File: src/rtl/mc_pkg.sv
// Shared memory-controller types: command record, op encoding and queue sizing.
package mc_pkg;

    localparam int TAG_W     = 3;
    localparam int QDEPTH    = 8;
    localparam int MC_AWIDTH = 32;
    localparam int MC_DWIDTH = 64;

    typedef enum logic {
        MC_WRITE = 1'b0,
        MC_READ  = 1'b1
    } mc_op_e;

    typedef struct packed {
        logic                 rw;
        logic [MC_AWIDTH-1:0] addr;
        logic [MC_DWIDTH-1:0] data;
        logic [TAG_W-1:0]     tag;
    } mc_cmd_t;

endpackage

File: src/rtl/cmd_queue_mem.sv
// Command storage for cmd_queue: one synchronous write port, one asynchronous read port.
module cmd_queue_mem
    import mc_pkg::*;
#(
    parameter int DEPTH = QDEPTH,
    parameter int PTR_W = $clog2(DEPTH)
) (
    input  logic             clock,
    input  logic             wr_en,
    input  logic [PTR_W-1:0] wr_ptr,
    input  mc_cmd_t          wr_cmd,
    input  logic [PTR_W-1:0] rd_ptr,
    output mc_cmd_t          rd_cmd
);

    // Storage is deliberately not reset; occupancy tracking in the parent masks stale entries.
    mc_cmd_t mem [DEPTH];

    always_ff @(posedge clock) begin
        if (wr_en) begin
            mem[wr_ptr] <= wr_cmd;
        end
    end

    assign rd_cmd = mem[rd_ptr];

endmodule

File: src/rtl/cmd_queue.sv
// Eight-entry FWFT command queue with tag stamping, back-pressure and sticky overflow.
module cmd_queue
    import mc_pkg::*;
#(
    parameter int AWIDTH = MC_AWIDTH,
    parameter int DWIDTH = MC_DWIDTH,
    parameter int DEPTH  = QDEPTH
) (
    input  logic              clock,
    input  logic              reset,
    input  logic              push_valid,
    input  logic              push_rw,
    input  logic [AWIDTH-1:0] push_addr,
    input  logic [DWIDTH-1:0] push_data,
    output logic              fifo_full,
    output logic [TAG_W-1:0]  tag_gen,
    input  logic              pop_ready,
    output logic              pop_valid,
    output logic              pop_rw,
    output logic [AWIDTH-1:0] pop_addr,
    output logic [DWIDTH-1:0] pop_data,
    output logic [TAG_W-1:0]  pop_tag,
    output logic [3:0]        count,
    output logic              overflow
);

    logic [TAG_W-1:0] wr_ptr;
    logic [TAG_W-1:0] rd_ptr;
    logic             push_accept;
    logic             pop_accept;
    mc_cmd_t          wr_cmd;
    mc_cmd_t          head_cmd;

    // Full/valid come from the registered count only, so a same-cycle pop never frees room for a push.
    assign fifo_full   = (count == 4'(DEPTH));
    assign pop_valid   = (count != 4'd0);
    assign push_accept = push_valid && !fifo_full;
    assign pop_accept  = pop_ready && pop_valid;

    assign wr_cmd.rw   = push_rw;
    assign wr_cmd.addr = push_addr;
    assign wr_cmd.data = push_data;
    assign wr_cmd.tag  = tag_gen;

    cmd_queue_mem #(
        .DEPTH (DEPTH),
        .PTR_W (TAG_W)
    ) u_mem (
        .clock  (clock),
        .wr_en  (push_accept && !reset),
        .wr_ptr (wr_ptr),
        .wr_cmd (wr_cmd),
        .rd_ptr (rd_ptr),
        .rd_cmd (head_cmd)
    );

    always_ff @(posedge clock) begin
        if (reset) begin
            wr_ptr   <= '0;
            rd_ptr   <= '0;
            tag_gen  <= '0;
            count    <= '0;
            overflow <= 1'b0;
        end else begin
            if (push_accept) begin
                wr_ptr  <= wr_ptr + 1'b1;
                tag_gen <= tag_gen + 1'b1;
            end
            if (pop_accept) begin
                rd_ptr <= rd_ptr + 1'b1;
            end
            count <= count + 4'(push_accept) - 4'(pop_accept);
            if (push_valid && fifo_full) begin
                overflow <= 1'b1;
            end
        end
    end

    // Head fields are forced to zero when empty so stale storage never leaks downstream.
    always_comb begin
        pop_rw   = 1'b0;
        pop_addr = '0;
        pop_data = '0;
        pop_tag  = '0;
        if (pop_valid) begin
            pop_rw   = head_cmd.rw;
            pop_addr = head_cmd.addr;
            pop_data = head_cmd.data;
            pop_tag  = head_cmd.tag;
        end
    end

endmodule

File: config.mk
export PLATFORM = ihp-sg13g2
export DESIGN_NAME = cmd_queue
export DESIGN_NICKNAME = d
export VERILOG_FILES = /design/src/rtl/mc_pkg.sv /design/src/rtl/cmd_queue_mem.sv /design/src/rtl/cmd_queue.sv
export SDC_FILE = /design/constraint.sdc
export NUM_CORES = 1
export LEC_CHECK = 0
export ABC_AREA = 1
export BUFFER_PORTS_ARGS = -buffer_cell sg13g2_buf_4
export CAP_MARGIN = 40
export CORE_MARGIN = 20
export CORE_UTILIZATION = 55
export CTS_BUF_LIST = sg13g2_buf_8
export DETAILED_ROUTE_END_ITERATION = 10
export GPL_TIMING_DRIVEN = 0
export PLACE_DENSITY = 0.78
export SYNTH_ARGS = -nofsm -noshare
export SYNTH_HDL_FRONTEND = slang
export SYNTH_HIERARCHICAL = 1
export SYNTH_SLANG_ARGS = --single-unit
export TNS_END_PERCENT = 20
File: constraint.sdc
create_clock -name clock -period 1.2 [get_ports clock]
set_input_delay 0.12 -clock clock [delete_from_list [all_inputs] [get_ports clock]]
set_output_delay 0.12 -clock clock [all_outputs]
set_load 0.03 [all_outputs]
---- After elaboration in Yosys (flattened, before gate mapping) ----
Memory sizes are Yosys's and may differ from the RTL's. A register that Yosys moved wholly into a read port is not among the register bits.
Index checks and enable logic that the tools add are counted.
storage, ports and cells
  register bits ........................... 14
  bits in latches ......................... 0
  bits in writable memories ............... 800
  ROM bits ................................ 0
  output and inout port bits .............. 110
  memories kept ........................... 1
operators by class
  add/sub/neg operators ................... 5
  $mul .................................... 0
  divide/modulo/power cells ............... 0
  order comparisons ....................... 0
  eq/ne operators ......................... 1
  shifts and indexed selects .............. 0
  multiplexer cells ....................... 8
  bitwise operators ....................... 0
  reductions and logical operators ........ 7
memories
  name       words  bits a word  read ports  clocked after Yosys merged registers in  write ports  RTL line             RTL
  u_mem.mem  8      100          1           1                                        1            cmd_queue_mem.sv:17  mc_cmd_t mem [DEPTH];
operators by type and width
  cell                   count
  $mux W64               1
  $mux W32               1
  $add A3 B1 Y3 const B  3
  $mux W3                3
  $add A4 B1 Y4          1
  $eq A4 B4 Y1 const B   1
  $logic_and A1 B1 Y1    4
  $reduce_bool A4 Y1     1
  $sub A4 B1 Y4          1
  $mux W1                3
  $logic_not A1 Y1       2

---- Depth between registers and ports, before layout ----
Gate-level depths: netlist of the first run.
  word-level depth ........................ 6
  gate-level depth with buffers ........... 13
  depth with buffers taken out ............ 11

---- Modules after synthesis ----
Netlist of the first run, hierarchy kept.
modules (own cells, without submodules)
  module         instances  cells an instance  area an instance (µm²)  seq. area each (µm²)
  cmd_queue_mem  1          5,158              79,434.4                39,191.0
  cmd_queue      1          199                2,298.8                 685.8

---- Worst setup path before layout of the first run ----
OpenSTA, ideal clock, no wires.
  kind .................................... register to register
  from .................................... register count[2]
  to ...................................... memory u_mem/mem[4][89] in the netlist's numbering
  arrival time ............................ 1.203 ns
  slack ................................... -0.128 ns
  stages on the path, launching flop included .. 12
  path buffers ............................ 3
  clock period less this slack ............ 1.328 ns
  cells stage by stage .................... dfrbpq_1 nor2_2 nand2_2 nand2_2 nor2_1 nor2b_2 nand2_2 buf_8 buf_16 buf_16 nand2_1 o21ai_1
on the way
  cells in the longest elaborated chain, start to end .. 6
ends and longest elaborated chain
  item                           RTL line             RTL
  start, declared                cmd_queue.sv:23      output logic [3:0] count,
  start signal, assigned         cmd_queue.sv:72      count <= count + 4'(push_accept) - 4'(pop_accept);
  $eq A4 B4 Y1                   cmd_queue.sv:35      assign fifo_full = (count == 4'(DEPTH));
  $logic_not A1 Y1               cmd_queue.sv:37      assign push_accept = push_valid && !fifo_full;
  $logic_and A1 B1 Y1            cmd_queue.sv:37
  $logic_and A1 B1 Y1            cmd_queue.sv:50      .wr_en (push_accept && !reset),
  $mux W1                        cmd_queue_mem.sv:20  if (wr_en) begin
  $mux W1 (implied by the code)  cmd_queue_mem.sv:21  mem[wr_ptr] <= wr_cmd;
  end, declared                  cmd_queue_mem.sv:17
Every way passes these cells.

==> qor.tcl, run 1 <==
set qor(path_class) {reg2out}
set qor(fin_ws_ns) -0.734
set qor(timing_worst_slew_pin_value_ns) 0.421
set qor(start_util_pct) 55.6
set qor(detail_route.first_pass.iterations) 5
set qor(crit_path_end) {pop_addr[5]}
set qor(globalRouteOverflowTotal) 0
set qor(synth_top_cells_by_area) {dfrbpq_1, nand2_1, o21ai_1, buf_16, buf_8}
set qor(signed_area_change_from_the_synthesized_netlist_to_the_final_layout_pct) 30.7
set qor(cellPowerDensity_mw_per_mm2) 876
set qor(mappedNetlistArea_mm2) 0.0817
set qor(critical_path_peak_fanout) 8
set qor(layout.nets) 7067
set qor(result_of_the_run) {finished, violations left}
set qor(fill_cells) 6292
set qor(timing.critical_path.arrival_ns) 1.81
set qor(metal3RoutedLength_mm) 85.6
set qor(port-buffer-count) 210
set qor(final_layout_size_suffix_gt1_share_pct) 25.0
set qor(grt_start_max_net_pins) 17
set qor(post_synth_most_frequent_cells) {nand2_1, dfrbpq_1, o21ai_1, inv_1, nand2_2}
set qor(via_to_cell_ratio) 5.68
set qor(syn_area_per_cell_um2) 15.3
set qor(synth.most_common_cell) {nand2_1}
set qor(core_area_mm2) 0.147
set qor(cts_sinks) 814
set qor(setup.worst_path.start) {rd_ptr[1]$_SDFFE_PP0P_}
set qor(post-route-period-util_pct) 161
set qor(n_antenna_cell) 0
set qor(startpoint_type) {register}
set qor(grt_setup_unrepaired) {true}
set qor(antenna_found_initial) 2
set qor(pin_count) 211
set qor(synth-xor-area-share_pct) 0.0710
set qor(cts_max_path_buffers) 3
set qor(postRouteAntennaNets) 0
set qor(power_leakage_nw) 3480
set qor(vias) 39636
set qor(tritoncts) {done}
set qor(fin_skew_ns) 0.0165
set qor(drt_first_iter_violations) 2878
set qor(dieArea_mm2) 0.181
set qor(vdd_drop_max_uv) 29300
set qor(worstRegToRegCells) 16
set qor(finalSetupViolations) 902
set qor(horiz_die_dim_um) 425
set qor(pins_over_their_fanout_limit) 1
set qor(wl_per_cell_um) 29.3
set qor(final-instance-count-excl-fill) 6976
set qor(synth_compound_gate_area_share_pct) 10.0
set qor(metal2_length_mm) 102
set qor(drt-total-wl_mm) 204
set qor(dominantRegCellSynth) {dfrbpq_1}
set qor(final_gp_congestion) 0.532
set qor(worstReg2RegStart) {count[3]$_SDFF_PP0_}
set qor(critPathCaptureType) {primary output}
set qor(groute.usage.overall_pct) 13.5
set qor(tap_cells) 0
set qor(path_clk_slew_ns) 0.03
set qor(hpwl_mm) 142
set qor(synth_cells) 5357
set qor(min-delay-path-class) {in2reg}
set qor(timing.max_slew.rel_slack_pct) 83.2
set qor(reg2reg_setup_slack_ns) -0.64
set qor(dpl-instance-area_mm2) 0.0935
set qor(period_minus_slack_ns) 1.93
set qor(grt_pass1_wl_mm) 283
set qor(postLayoutCellArea_mm2) 0.107
set qor(hold_viol) 0
set qor(synth_simple_gate_area_share_pct) 26.1
set qor(cp_data_required_time_ns) 1.08
set qor(number_of_buffers_inserted_during_clock_tree_synthesis) 119
set qor(ys_ff_latch) 814
set qor(drcViolationCount) 0
set qor(combinational_family_with_the_most_area_after_synthesis) {simple AND/OR/NAND/NOR gates}
set qor(cap_violations) 0
set qor(maxSlewViolCount) 0
set qor(synth_top_area_share_pct) 48.8
set qor(synth.area.mux_share_pct) 0
set qor(yosysTopAreaCell) {dfrbpq_1}
set qor(htree_levels) 4
set qor(post-layout-total-power_mw) 93.5
set qor(placementRows) 101
set qor(synth_seq_area_share_pct) 48.8
set qor(max_clock_freq_mhz) 517
set qor(synth.lib_cells_used.distinct) 23
set qor(critical_path.reg2reg.endpoint) {u_mem/mem[0][27]$_DFFE_PP_}
set qor(buffer_cell_driving_the_clock_tree_root) {buf_8}
set qor(clock_latency_at_the_later_pin_of_the_worst_skew_pair_ns) 0.41
set qor(die_height_um) 425
set qor(metal4_length_mm) 16.7
set qor(place.detailed.instances) 6726
set qor(yosys_warnings) 4
set qor(failed_checks) {fanout limit, setup timing}
set qor(first_global_vias) 37715
==> timing repair <==
item                                    in CTS  in global routing
endpoints found under the setup margin     900                905
setup buffers                               39                 86
resized for setup                          603                725
hold buffers                                 3                  0
hold endpoints to repair                     7                  0
pin swaps                                   58                112
==> worst min-delay path by stage <==
stage,from,end,slack (ns),cells after the start
after floorplan,reset,rd_ptr[0]$_SDFFE_PP0P_,0.18,1
after global placement,u_mem/mem[0][40]$_DFFE_PP_,u_mem/mem[0][40]$_DFFE_PP_,0.27,2
after detailed placement,u_mem/mem[0][70]$_DFFE_PP_,u_mem/mem[0][70]$_DFFE_PP_,0.28,2
after CTS,push_addr[18],u_mem/mem[3][85]$_DFFE_PP_,0.02,3
after global routing,push_addr[0],u_mem/mem[7][67]$_DFFE_PP_,-0.01,3
final,push_data[46],u_mem/mem[7][49]$_DFFE_PP_,0.07,3
==> per-layer routing <==
| metal | vias up | share of wire, % | GRT usage, % |
|---|---|---|---|
| Metal3 | 1715 | 42 | 21.1 |
| Metal5 | - | 0.059 | 0 |
| Metal2 | 18248 | 50 | 32.9 |
| Metal4 | 17 | 8.2 | 1.08 |
| Metal1 | 19656 | - | - |
==> cells in the final DEF (no fill, tap or decap), types with 2 or more instances in the layout <==
master,count
nand2_1,1193
tiehi,814
dfrbpq_1,808
o21ai_1,702
nand2_2,632
inv_1,613
buf_8,387
buf_16,247
buf_4,235
nor2_1,205
nand3_1,203
buf_1,202
nand2b_1,201
a21oi_1,194
nor2b_2,131
buf_2,81
nor2b_1,80
nor2_2,11
nor3_1,9
a21oi_2,9
dfrbpq_2,6
xnor2_1,4
dlygate4sd3_1,3
inv_2,2
==> cell families after synthesis <==
group	Yosys count
buffers and inverters	966
DFF	814
AOI/OAI and AO/OA	905
xor gates and xnor gates	4
other	2
and+or+nand+nor	2666
==> sequential cells by signal (all words and copies together) (netlist names) <==
name,count
overflow,1
rd_ptr,3
u_mem/mem,800
count,4
tag_gen,3
wr_ptr,3
==> through the flow <==
stage	hold slack (ns)	TNS [ns]	util [%]	setup slack, ns
after floorplan	0.179	-3.72	-	-0.0141
after global placement	0.274	-167.72	61.8	-0.809
after detailed placement	0.277	-614.46	63.6	-1.10
after CTS	0.0189	-408.21	68.6	-0.780
after global routing	-0.0138	-465.13	72.7	-0.890
final	0.0742	-373.43	72.7	-0.734
==> power by group <==
part           switching, mW  internal [mW]
combinational           15.7           15.1
clock                   6.95           7.89
sequential              2.50           45.4
total                   25.2           68.3
==> worst max-delay path, stage by stage, from the launching register on <==
cell      delay, ns
dfrbpq_1       0.20
inv_1          0.04
buf_2          0.15
buf_8          0.15
buf_1          0.11
buf_1          0.22
nand2_1        0.12
nand2_1        0.06
nor2b_2        0.20
buf_8          0.13
==> cell type report <==
type                            count  area [um^2]  area share [%]
Clock buffer                      129         3040            2.85
Sequential cell                   814        39900            37.3
Timing Repair Buffer              684        13000            12.1
Multi-Input combinational cell   3575        31600            29.6
Clock inverter                      2         10.9          0.0102
Tie cell                          814         5910            5.53
Inverter                          616         3400            3.19
Buffer                            342         9980            9.34
Note: power is estimated with default switching activity, not from simulation.
==> run 2, diff against run 1 <==
--- a/config.mk
+++ b/config.mk
@@ -5,7 +5,6 @@
 export SDC_FILE = /design/constraint.sdc
 export NUM_CORES = 1
 export LEC_CHECK = 0
-export ABC_AREA = 1
 export BUFFER_PORTS_ARGS = -buffer_cell sg13g2_buf_4
 export CAP_MARGIN = 40
 export CORE_MARGIN = 20
@@ -13,7 +12,7 @@
 export CTS_BUF_LIST = sg13g2_buf_8
 export DETAILED_ROUTE_END_ITERATION = 10
 export GPL_TIMING_DRIVEN = 0
-export PLACE_DENSITY = 0.78
+export PLACE_DENSITY = 0.79
 export SYNTH_ARGS = -nofsm -noshare
 export SYNTH_HDL_FRONTEND = slang
 export SYNTH_HIERARCHICAL = 1
==> run 2 against run 1 <==
The run still ends with fanout limit, setup timing unresolved. Die area is 12% lower. Utilization fell by 1.7 points. Clock power about the same. Combinational power is 71% lower. Worst setup slack better by 0.17 ns. Critical path depth rose by 2. Flip-flop and latch count unchanged. First-iteration DRC count fell by 58%. Largest power group unchanged. Highest routed layer is now Metal4.
==> qor.tcl, run 2 <==
set qor(result_of_the_run) {finished, violations left}
set qor(failed_checks) {fanout limit, setup timing}
set qor(vdd_drop_max_uv) 49600 ;# +69%
set qor(drt_first_iter_violations) 1195 ;# -58%
set qor(tap_cells) 0 ;# unchanged
set qor(postLayoutCellArea_mm2) 0.0905 ;# -15%
set qor(critPathCaptureType) {primary output}
set qor(cp_data_required_time_ns) 1.08 ;# about the same
set qor(maxSlewViolCount) 0 ;# unchanged
set qor(n_antenna_cell) 0 ;# unchanged
set qor(final_core_utilization_pct) 71.0 ;# -1.7 points
set qor(reg_top3) {u_mem/mem: 800 flops, count: 4 flops}
set qor(final_gp_congestion) 0.509 ;# -4.4%
set qor(metal3RoutedLength_mm) 58.5 ;# -32%
set qor(synth_cells) 2372 ;# -56%
set qor(cap_violations) 0 ;# unchanged
set qor(period_minus_slack_ns) 1.76 ;# -0.174 ns
set qor(via_to_cell_ratio) 5.97 ;# +5.1%
set qor(fin_ws_ns) -0.560 ;# +0.174 ns
set qor(grt_setup_unrepaired) {true}
set qor(post-layout-total-power_mw) 67.2 ;# -28%
set qor(metal2_length_mm) 79.0 ;# -23%
set qor(pins_over_their_fanout_limit) 1 ;# unchanged
set qor(synth.lib_cells_used.distinct) 34 ;# +48%
set qor(htree_levels) 4 ;# unchanged
set qor(post_synth_most_frequent_cells) {mux2_1, dfrbpq_1, mux4_1, buf_1, and2_1}
set qor(port-buffer-count) 111 ;# -47%
set qor(first_global_vias) 24876 ;# -34%
set qor(cts_max_path_buffers) 3 ;# unchanged
set qor(postRouteAntennaNets) 0 ;# unchanged
set qor(layout.nets) 3877 ;# -45%
set qor(path_clk_slew_ns) 0.03 ;# about the same
set qor(place.detailed.instances) 3442 ;# -49%
set qor(yosys_warnings) 4 ;# unchanged
set qor(horiz_die_dim_um) 399 ;# -6.3%
set qor(post-route-period-util_pct) 147 ;# -15 points
set qor(drcViolationCount) 0 ;# unchanged
set qor(globalRouteOverflowTotal) 0 ;# unchanged
set qor(hold_viol) 0 ;# unchanged
set qor(largest_register_ffs) 800 ;# unchanged
set qor(power_leakage_nw) 3250 ;# -6.5%
set qor(startpoint_type) {register}
set qor(fill_cells) 4710 ;# -25%
set qor(path_class) {reg2out}
set qor(min-delay-path-class) {in2reg}
set qor(wl_per_cell_um) 37.0 ;# +26%
set qor(synth_top_area_share_pct) 56.3 ;# +7.5 points
set qor(ys_ff_latch) 814 ;# unchanged
set qor(groute.usage.overall_pct) 11.2 ;# -2.3 points
set qor(drt-total-wl_mm) 140 ;# -31%
set qor(route.top_layer_used) {Metal4}
set qor(tritoncts) {done}
set qor(timing.max_slew.rel_slack_pct) 90.5 ;# +7.3 points
set qor(dominantRegCellSynth) {dfrbpq_1}
set qor(yosysTopAreaCell) {dfrbpq_1}
set qor(finalSetupViolations) 907 ;# +0.55%
set qor(number_of_buffers_inserted_during_clock_tree_synthesis) 119 ;# unchanged
set qor(buffer_cell_driving_the_clock_tree_root) {buf_8}
set qor(mappedNetlistArea_mm2) 0.0708 ;# -13%
set qor(signed_area_change_from_the_synthesized_netlist_to_the_final_layout_pct) 27.7
set qor(syn_area_per_cell_um2) 29.9 ;# +96%
set qor(hold_ws_ns) 0.0694 ;# -0.00480 ns
set qor(vias) 22608 ;# -43%
set qor(dieArea_mm2) 0.159 ;# -12%
set qor(max_clock_freq_mhz) 568 ;# +9.9%
set qor(clock_latency_at_the_later_pin_of_the_worst_skew_pair_ns) 0.41 ;# about the same
set qor(grt_pass1_wl_mm) 204 ;# -28%
set qor(antenna_found_initial) 0 ;# -2
set qor(most_flop_heavy_register) {u_mem/mem}
set qor(timing.critical_path.arrival_ns) 1.64 ;# -0.17 ns
set qor(core_area_mm2) 0.127 ;# -13%
set qor(metal4_length_mm) 2.65 ;# -84%
set qor(placementRows) 94 ;# -6.9%
set qor(grt_start_max_net_pins) 17 ;# unchanged
set qor(synth_seq_area_share_pct) 56.3 ;# +7.5 points
set qor(timing_worst_slew_pin_value_ns) 0.238 ;# -0.183 ns
set qor(pin_count) 211 ;# unchanged
set qor(mostFrequentLayoutCells) {mux2_1, tiehi, dfrbpq_1, buf_8, mux4_1}
set qor(synth.most_common_cell) {mux2_1}
set qor(dpl-instance-area_mm2) 0.0796 ;# -15%
set qor(cellPowerDensity_mw_per_mm2) 743 ;# -15%
set qor(final_layout_size_suffix_gt1_share_pct) 17.8 ;# -7.3 points
set qor(reg2reg_setup_slack_ns) -0.55 ;# +0.09 ns
set qor(fin_skew_ns) 0.0114 ;# -0.00508 ns
set qor(detail_route.first_pass.iterations) 5 ;# unchanged
set qor(mostFrequentLayoutCell) {mux2_1}
set qor(start_util_pct) 55.6 ;# about the same
set qor(cts_sinks) 814 ;# unchanged
set qor(hpwl_mm) 99.6 ;# -30%
set qor(critical_path_peak_fanout) 8 ;# unchanged
set qor(final-instance-count-excl-fill) 3785 ;# -46%
set qor(synth_top_cells_by_area) {dfrbpq_1, mux2_1, mux4_1, buf_16, buf_8}
set qor(die_height_um) 399 ;# -6.3%
[run 2: stage by stage]
step           TNS [ns]  setup WS [ns]
6_report        -392.90         -0.560
5_1_grt         -479.51         -0.685
4_1_cts         -434.85         -0.637
3_5_place_dp    -895.57          -1.24
3_3_place_gp    -311.64         -0.473
2_1_floorplan   -157.06         -0.235
[run 2: layout make-up]
cell class | count | area (um^2) | share of cell area (%)
clock buffer | 129 | 3040 | 3.36
multi-input combinational | 1281 | 25700 | 28.4
inverter | 4 | 21.8 | 0.0241
tie | 814 | 5910 | 6.53
timing repair buffer | 476 | 9850 | 10.9
clock inverter | 1 | 7.26 | 0.00802
sequential | 814 | 39900 | 44.1
buffer | 266 | 6020 | 6.66
[run 2: worst max-delay path, stage by stage (launching register included)]
cell and delay, ns:
dfrbpq_2 0.19, buf_8 0.08, or4_2 0.24, buf_8 0.10
buf_16 0.07, buf_16 0.07, buf_16 0.08, buf_8 0.08
buf_8 0.07, buf_8 0.08, and2_1 0.08, buf_4 0.09
[run 2: worst paths after layout]
path	from	end	cells past startpoint
worst max-delay path	count[3]$_SDFF_PP0_	pop_data[8]	11
worst min-delay path	push_data[26]	u_mem/mem[6][29]$_DFFE_PP_	2
worst max register to register	count[3]$_SDFF_PP0_	u_mem/mem[7][39]$_DFFE_PP_	16
worst min register to register	overflow$_SDFFE_PP0P_	overflow$_SDFFE_PP0P_	2
[run 2: cells by family (layout without fill, tap and decap cells)]
logic type,Yosys count,count (layout),synth area share (%)
mux,1100,1100,33.8
simple gates,159,159,2.06
buf+inv,275,876,7.45
xor+xnor,7,7,0.143
flops,814,814,56.3
compound gates,15,15,0.223
other cells,2,814,0.0205
[run 2: where the power goes]
part | internal [mW] | switching [mW] | total [mW]
Combinational | 5.66 | 3.31 | 8.96
Clock | 7.89 | 6.69 | 14.6
Sequential | 42.2 | 1.49 | 43.7
Total | 55.7 | 11.5 | 67.2
[run 2: routing by layer]
metal / vias up / GRT usage (%)
Metal3: 332 / 17.1
Metal1: 11573 / -
Metal4: 0 / 0.282
Metal2: 10703 / 28.5
Metal5: - / 0
[run 2: timing repair]
action,in CTS,in global routing
hold buffers,100,0
setup buffers,77,42
gates resized for setup,507,125
endpoints found under the hold margin,765,0
endpoints found under the setup margin,910,908
pin swaps,24,12
==> run 3, diff against run 2 <==
--- a/config.mk
+++ b/config.mk
@@ -12,7 +12,9 @@
 export CTS_BUF_LIST = sg13g2_buf_8
 export DETAILED_ROUTE_END_ITERATION = 10
 export GPL_TIMING_DRIVEN = 0
+export HOLD_SLACK_MARGIN = 0.12
 export PLACE_DENSITY = 0.79
+export RECOVER_POWER = 100
 export SYNTH_ARGS = -nofsm -noshare
 export SYNTH_HDL_FRONTEND = slang
 export SYNTH_HIERARCHICAL = 1
==> run 3 against run 2 <==
The run still ends with fanout limit, setup timing unresolved. Die area unchanged. Global-route usage barely moved. Register-to-register slack is essentially flat. Highest routed layer unchanged. Non-clock buffer count shrank 1.
==> qor.tcl, run 3 (same netlist as run 2, synthesis figures left out) <==
set qor(n_antenna_cell) 0 ;# unchanged
set qor(worstRegToRegCells) 16 ;# unchanged
set qor(pin_count) 211 ;# unchanged
set qor(timing_worst_slew_pin_value_ns) 0.241 ;# +0.00288 ns
set qor(clock_latency_at_the_later_pin_of_the_worst_skew_pair_ns) 0.41 ;# about the same
set qor(tap_cells) 0 ;# unchanged
set qor(drt-total-wl_mm) 140 ;# -0.23%
set qor(worstReg2RegStart) {count[3]$_SDFF_PP0_}
set qor(timing.max_slew.rel_slack_pct) 90.4 ;# -0.11 points
set qor(tritoncts) {done}
set qor(cellPowerDensity_mw_per_mm2) 744 ;# +0.13%
set qor(grt_pass1_wl_mm) 204 ;# about the same
set qor(maxSlewViolCount) 0 ;# unchanged
set qor(largest_register_ffs) 800 ;# unchanged
set qor(die_height_um) 399 ;# unchanged
set qor(worst_setup_slack_post_dpl_ns) -1.24 ;# unchanged
set qor(critical_path_peak_fanout) 8 ;# unchanged
set qor(vdd_drop_max_uv) 49600 ;# about the same
set qor(hold_viol) 0 ;# unchanged
set qor(signed_area_change_from_the_synthesized_netlist_to_the_final_layout_pct) 27.5
set qor(cts_max_path_buffers) 3 ;# unchanged
set qor(result_of_the_run) {finished, violations left}
set qor(final_core_utilization_pct) 70.9 ;# -0.10 points
set qor(port-buffer-count) 111 ;# unchanged
set qor(grt_setup_unrepaired) {true}
set qor(drt_first_iter_violations) 1168 ;# -2.3%
set qor(worstHoldStart) {overflow$_SDFFE_PP0P_}
set qor(reg_top3) {u_mem/mem: 800 flops, count: 4 flops}
set qor(final_gp_congestion) 0.509 ;# unchanged
set qor(pins_over_their_fanout_limit) 1 ;# unchanged
set qor(timing.hold.worst_endpoint) {overflow$_SDFFE_PP0P_}
set qor(htree_levels) 4 ;# unchanged
set qor(route.top_layer_used) {Metal4}
set qor(mostFrequentLayoutCell) {mux2_1}
set qor(dieArea_mm2) 0.159 ;# unchanged
set qor(vias) 22543 ;# -0.29%
set qor(postRouteAntennaNets) 0 ;# unchanged
set qor(startpoint_type) {register}
set qor(metal3RoutedLength_mm) 58.6 ;# +0.17%
set qor(final_layout_size_suffix_gt1_share_pct) 17.6 ;# -0.15 points
set qor(metal2_length_mm) 78.5 ;# -0.71%
set qor(fin_skew_ns) 0.0139 ;# +0.00255 ns
set qor(first_global_vias) 24858 ;# -0.072%
set qor(cap_violations) 0 ;# unchanged
set qor(max_clock_freq_mhz) 569 ;# +0.11%
set qor(buffer_cell_driving_the_clock_tree_root) {buf_8}
set qor(period_minus_slack_ns) 1.76 ;# -0.00190 ns
set qor(timing.hold.worst_path_depth) 2 ;# unchanged
set qor(path_class) {reg2out}
set qor(mostFrequentLayoutCells) {mux2_1, tiehi, dfrbpq_1, buf_8, mux4_1}
set qor(reg2reg_setup_slack_ns) -0.55 ;# about the same
set qor(start_util_pct) 55.6 ;# unchanged
set qor(cp_data_required_time_ns) 1.08 ;# about the same
set qor(core_area_mm2) 0.127 ;# unchanged
set qor(detail_route.first_pass.iterations) 5 ;# unchanged
set qor(critical_path.reg2reg.endpoint) {u_mem/mem[7][39]$_DFFE_PP_}
set qor(drcViolationCount) 0 ;# unchanged
set qor(grt_start_max_net_pins) 17 ;# unchanged
set qor(via_to_cell_ratio) 5.96 ;# -0.26%
set qor(metal4_length_mm) 2.80 ;# +5.5%
set qor(post-layout-total-power_mw) 67.2 ;# about the same
set qor(critPathCaptureType) {primary output}
set qor(antenna_found_initial) 0 ;# unchanged
set qor(power_leakage_nw) 3260 ;# +0.13%
set qor(post-route-period-util_pct) 146 ;# -0.16 points
set qor(placementRows) 94 ;# unchanged
set qor(cts_sinks) 814 ;# unchanged
set qor(number_of_buffers_inserted_during_clock_tree_synthesis) 119 ;# unchanged
set qor(failed_checks) {fanout limit, setup timing}
set qor(horiz_die_dim_um) 399 ;# unchanged
set qor(fin_ws_ns) -0.558 ;# +0.00190 ns
set qor(finalSetupViolations) 907 ;# unchanged
set qor(layout.nets) 3876 ;# -0.026%
set qor(globalRouteOverflowTotal) 0 ;# unchanged
set qor(groute.usage.overall_pct) 11.2 ;# about the same
set qor(path_clk_slew_ns) 0.04 ;# about the same
set qor(hpwl_mm) 99.6 ;# unchanged
set qor(most_flop_heavy_register) {u_mem/mem}
set qor(min-delay-path-class) {reg2reg}
set qor(hold_ws_ns) 0.283 ;# +0.214 ns
set qor(timing.critical_path.arrival_ns) 1.64 ;# about the same
set qor(wl_per_cell_um) 36.9 ;# -0.20%
-- run 3: cell count changes in the layout (fill, tap and decap cells not counted), sizes merged --
cell / before / now
buf: 771 / 770
-- run 3: report_power, final --
group	switching (mW)	internal (mW)
registers	1.49	42.2
clock network	6.69	7.89
logic	3.30	5.65
-- run 3: per-stage QoR --
stage	std cells	TNS [ns]	area, um^2
3_3_place_gp	3295	-311.64	78500
2_1_floorplan	3184	-157.06	76900
3_5_place_dp	3442	-895.57	79600
6_report	3784	-389.17	90400
4_1_cts	3744	-436.79	88900
5_1_grt	3784	-478.75	90400
-- run 3: critical path, stage by stage (launching register included) --
cell	delay, ns
dfrbpq_2	0.19
buf_8	0.08
or4_2	0.24
buf_8	0.10
buf_16	0.07
buf_16	0.07
buf_16	0.08
buf_8	0.08
buf_8	0.08
buf_8	0.08
and2_1	0.08
buf_4	0.09
-- run 3: cell type report --
type,instances,area [um^2]
sequential,814,39900
fill,4717,37100
multi-input combinational,1281,25700
timing repair buffer,475,9760
buffer,266,5990
tie,814,5910
clock buffer,129,3040
inverter,4,21.8
clock inverter,1,7.26
-- run 3: how the worst max path moves through the flow --
stage                                   start                    endpoint  slack, ns
final                     count[3]$_SDFF_PP0_                 pop_data[8]      -0.56
after global routing      count[3]$_SDFF_PP0_                 pop_data[8]      -0.68
after CTS                 count[0]$_SDFF_PP0_                pop_data[51]      -0.64
after detailed placement  count[0]$_SDFF_PP0_  u_mem/mem[7][52]$_DFFE_PP_      -1.24
after global placement    count[0]$_SDFF_PP0_  u_mem/mem[7][55]$_DFFE_PP_      -0.47
after floorplan           count[0]$_SDFF_PP0_   u_mem/mem[0][1]$_DFFE_PP_      -0.24
-- run 3: repair_timing --
item,CTS,global route
setup buffers,77,41
hold buffers,100,0
endpoints found under the hold margin,785,0
resized for setup,507,118
endpoints found under the setup margin,910,908
pin swaps,24,11
cloned,0,0
-- run 3: per-layer routing --
metal,up-vias,global-route usage (%)
Metal5,-,0
Metal4,0,0.277
Metal3,318,17.1
Metal2,10654,28.5
Metal1,11571,-
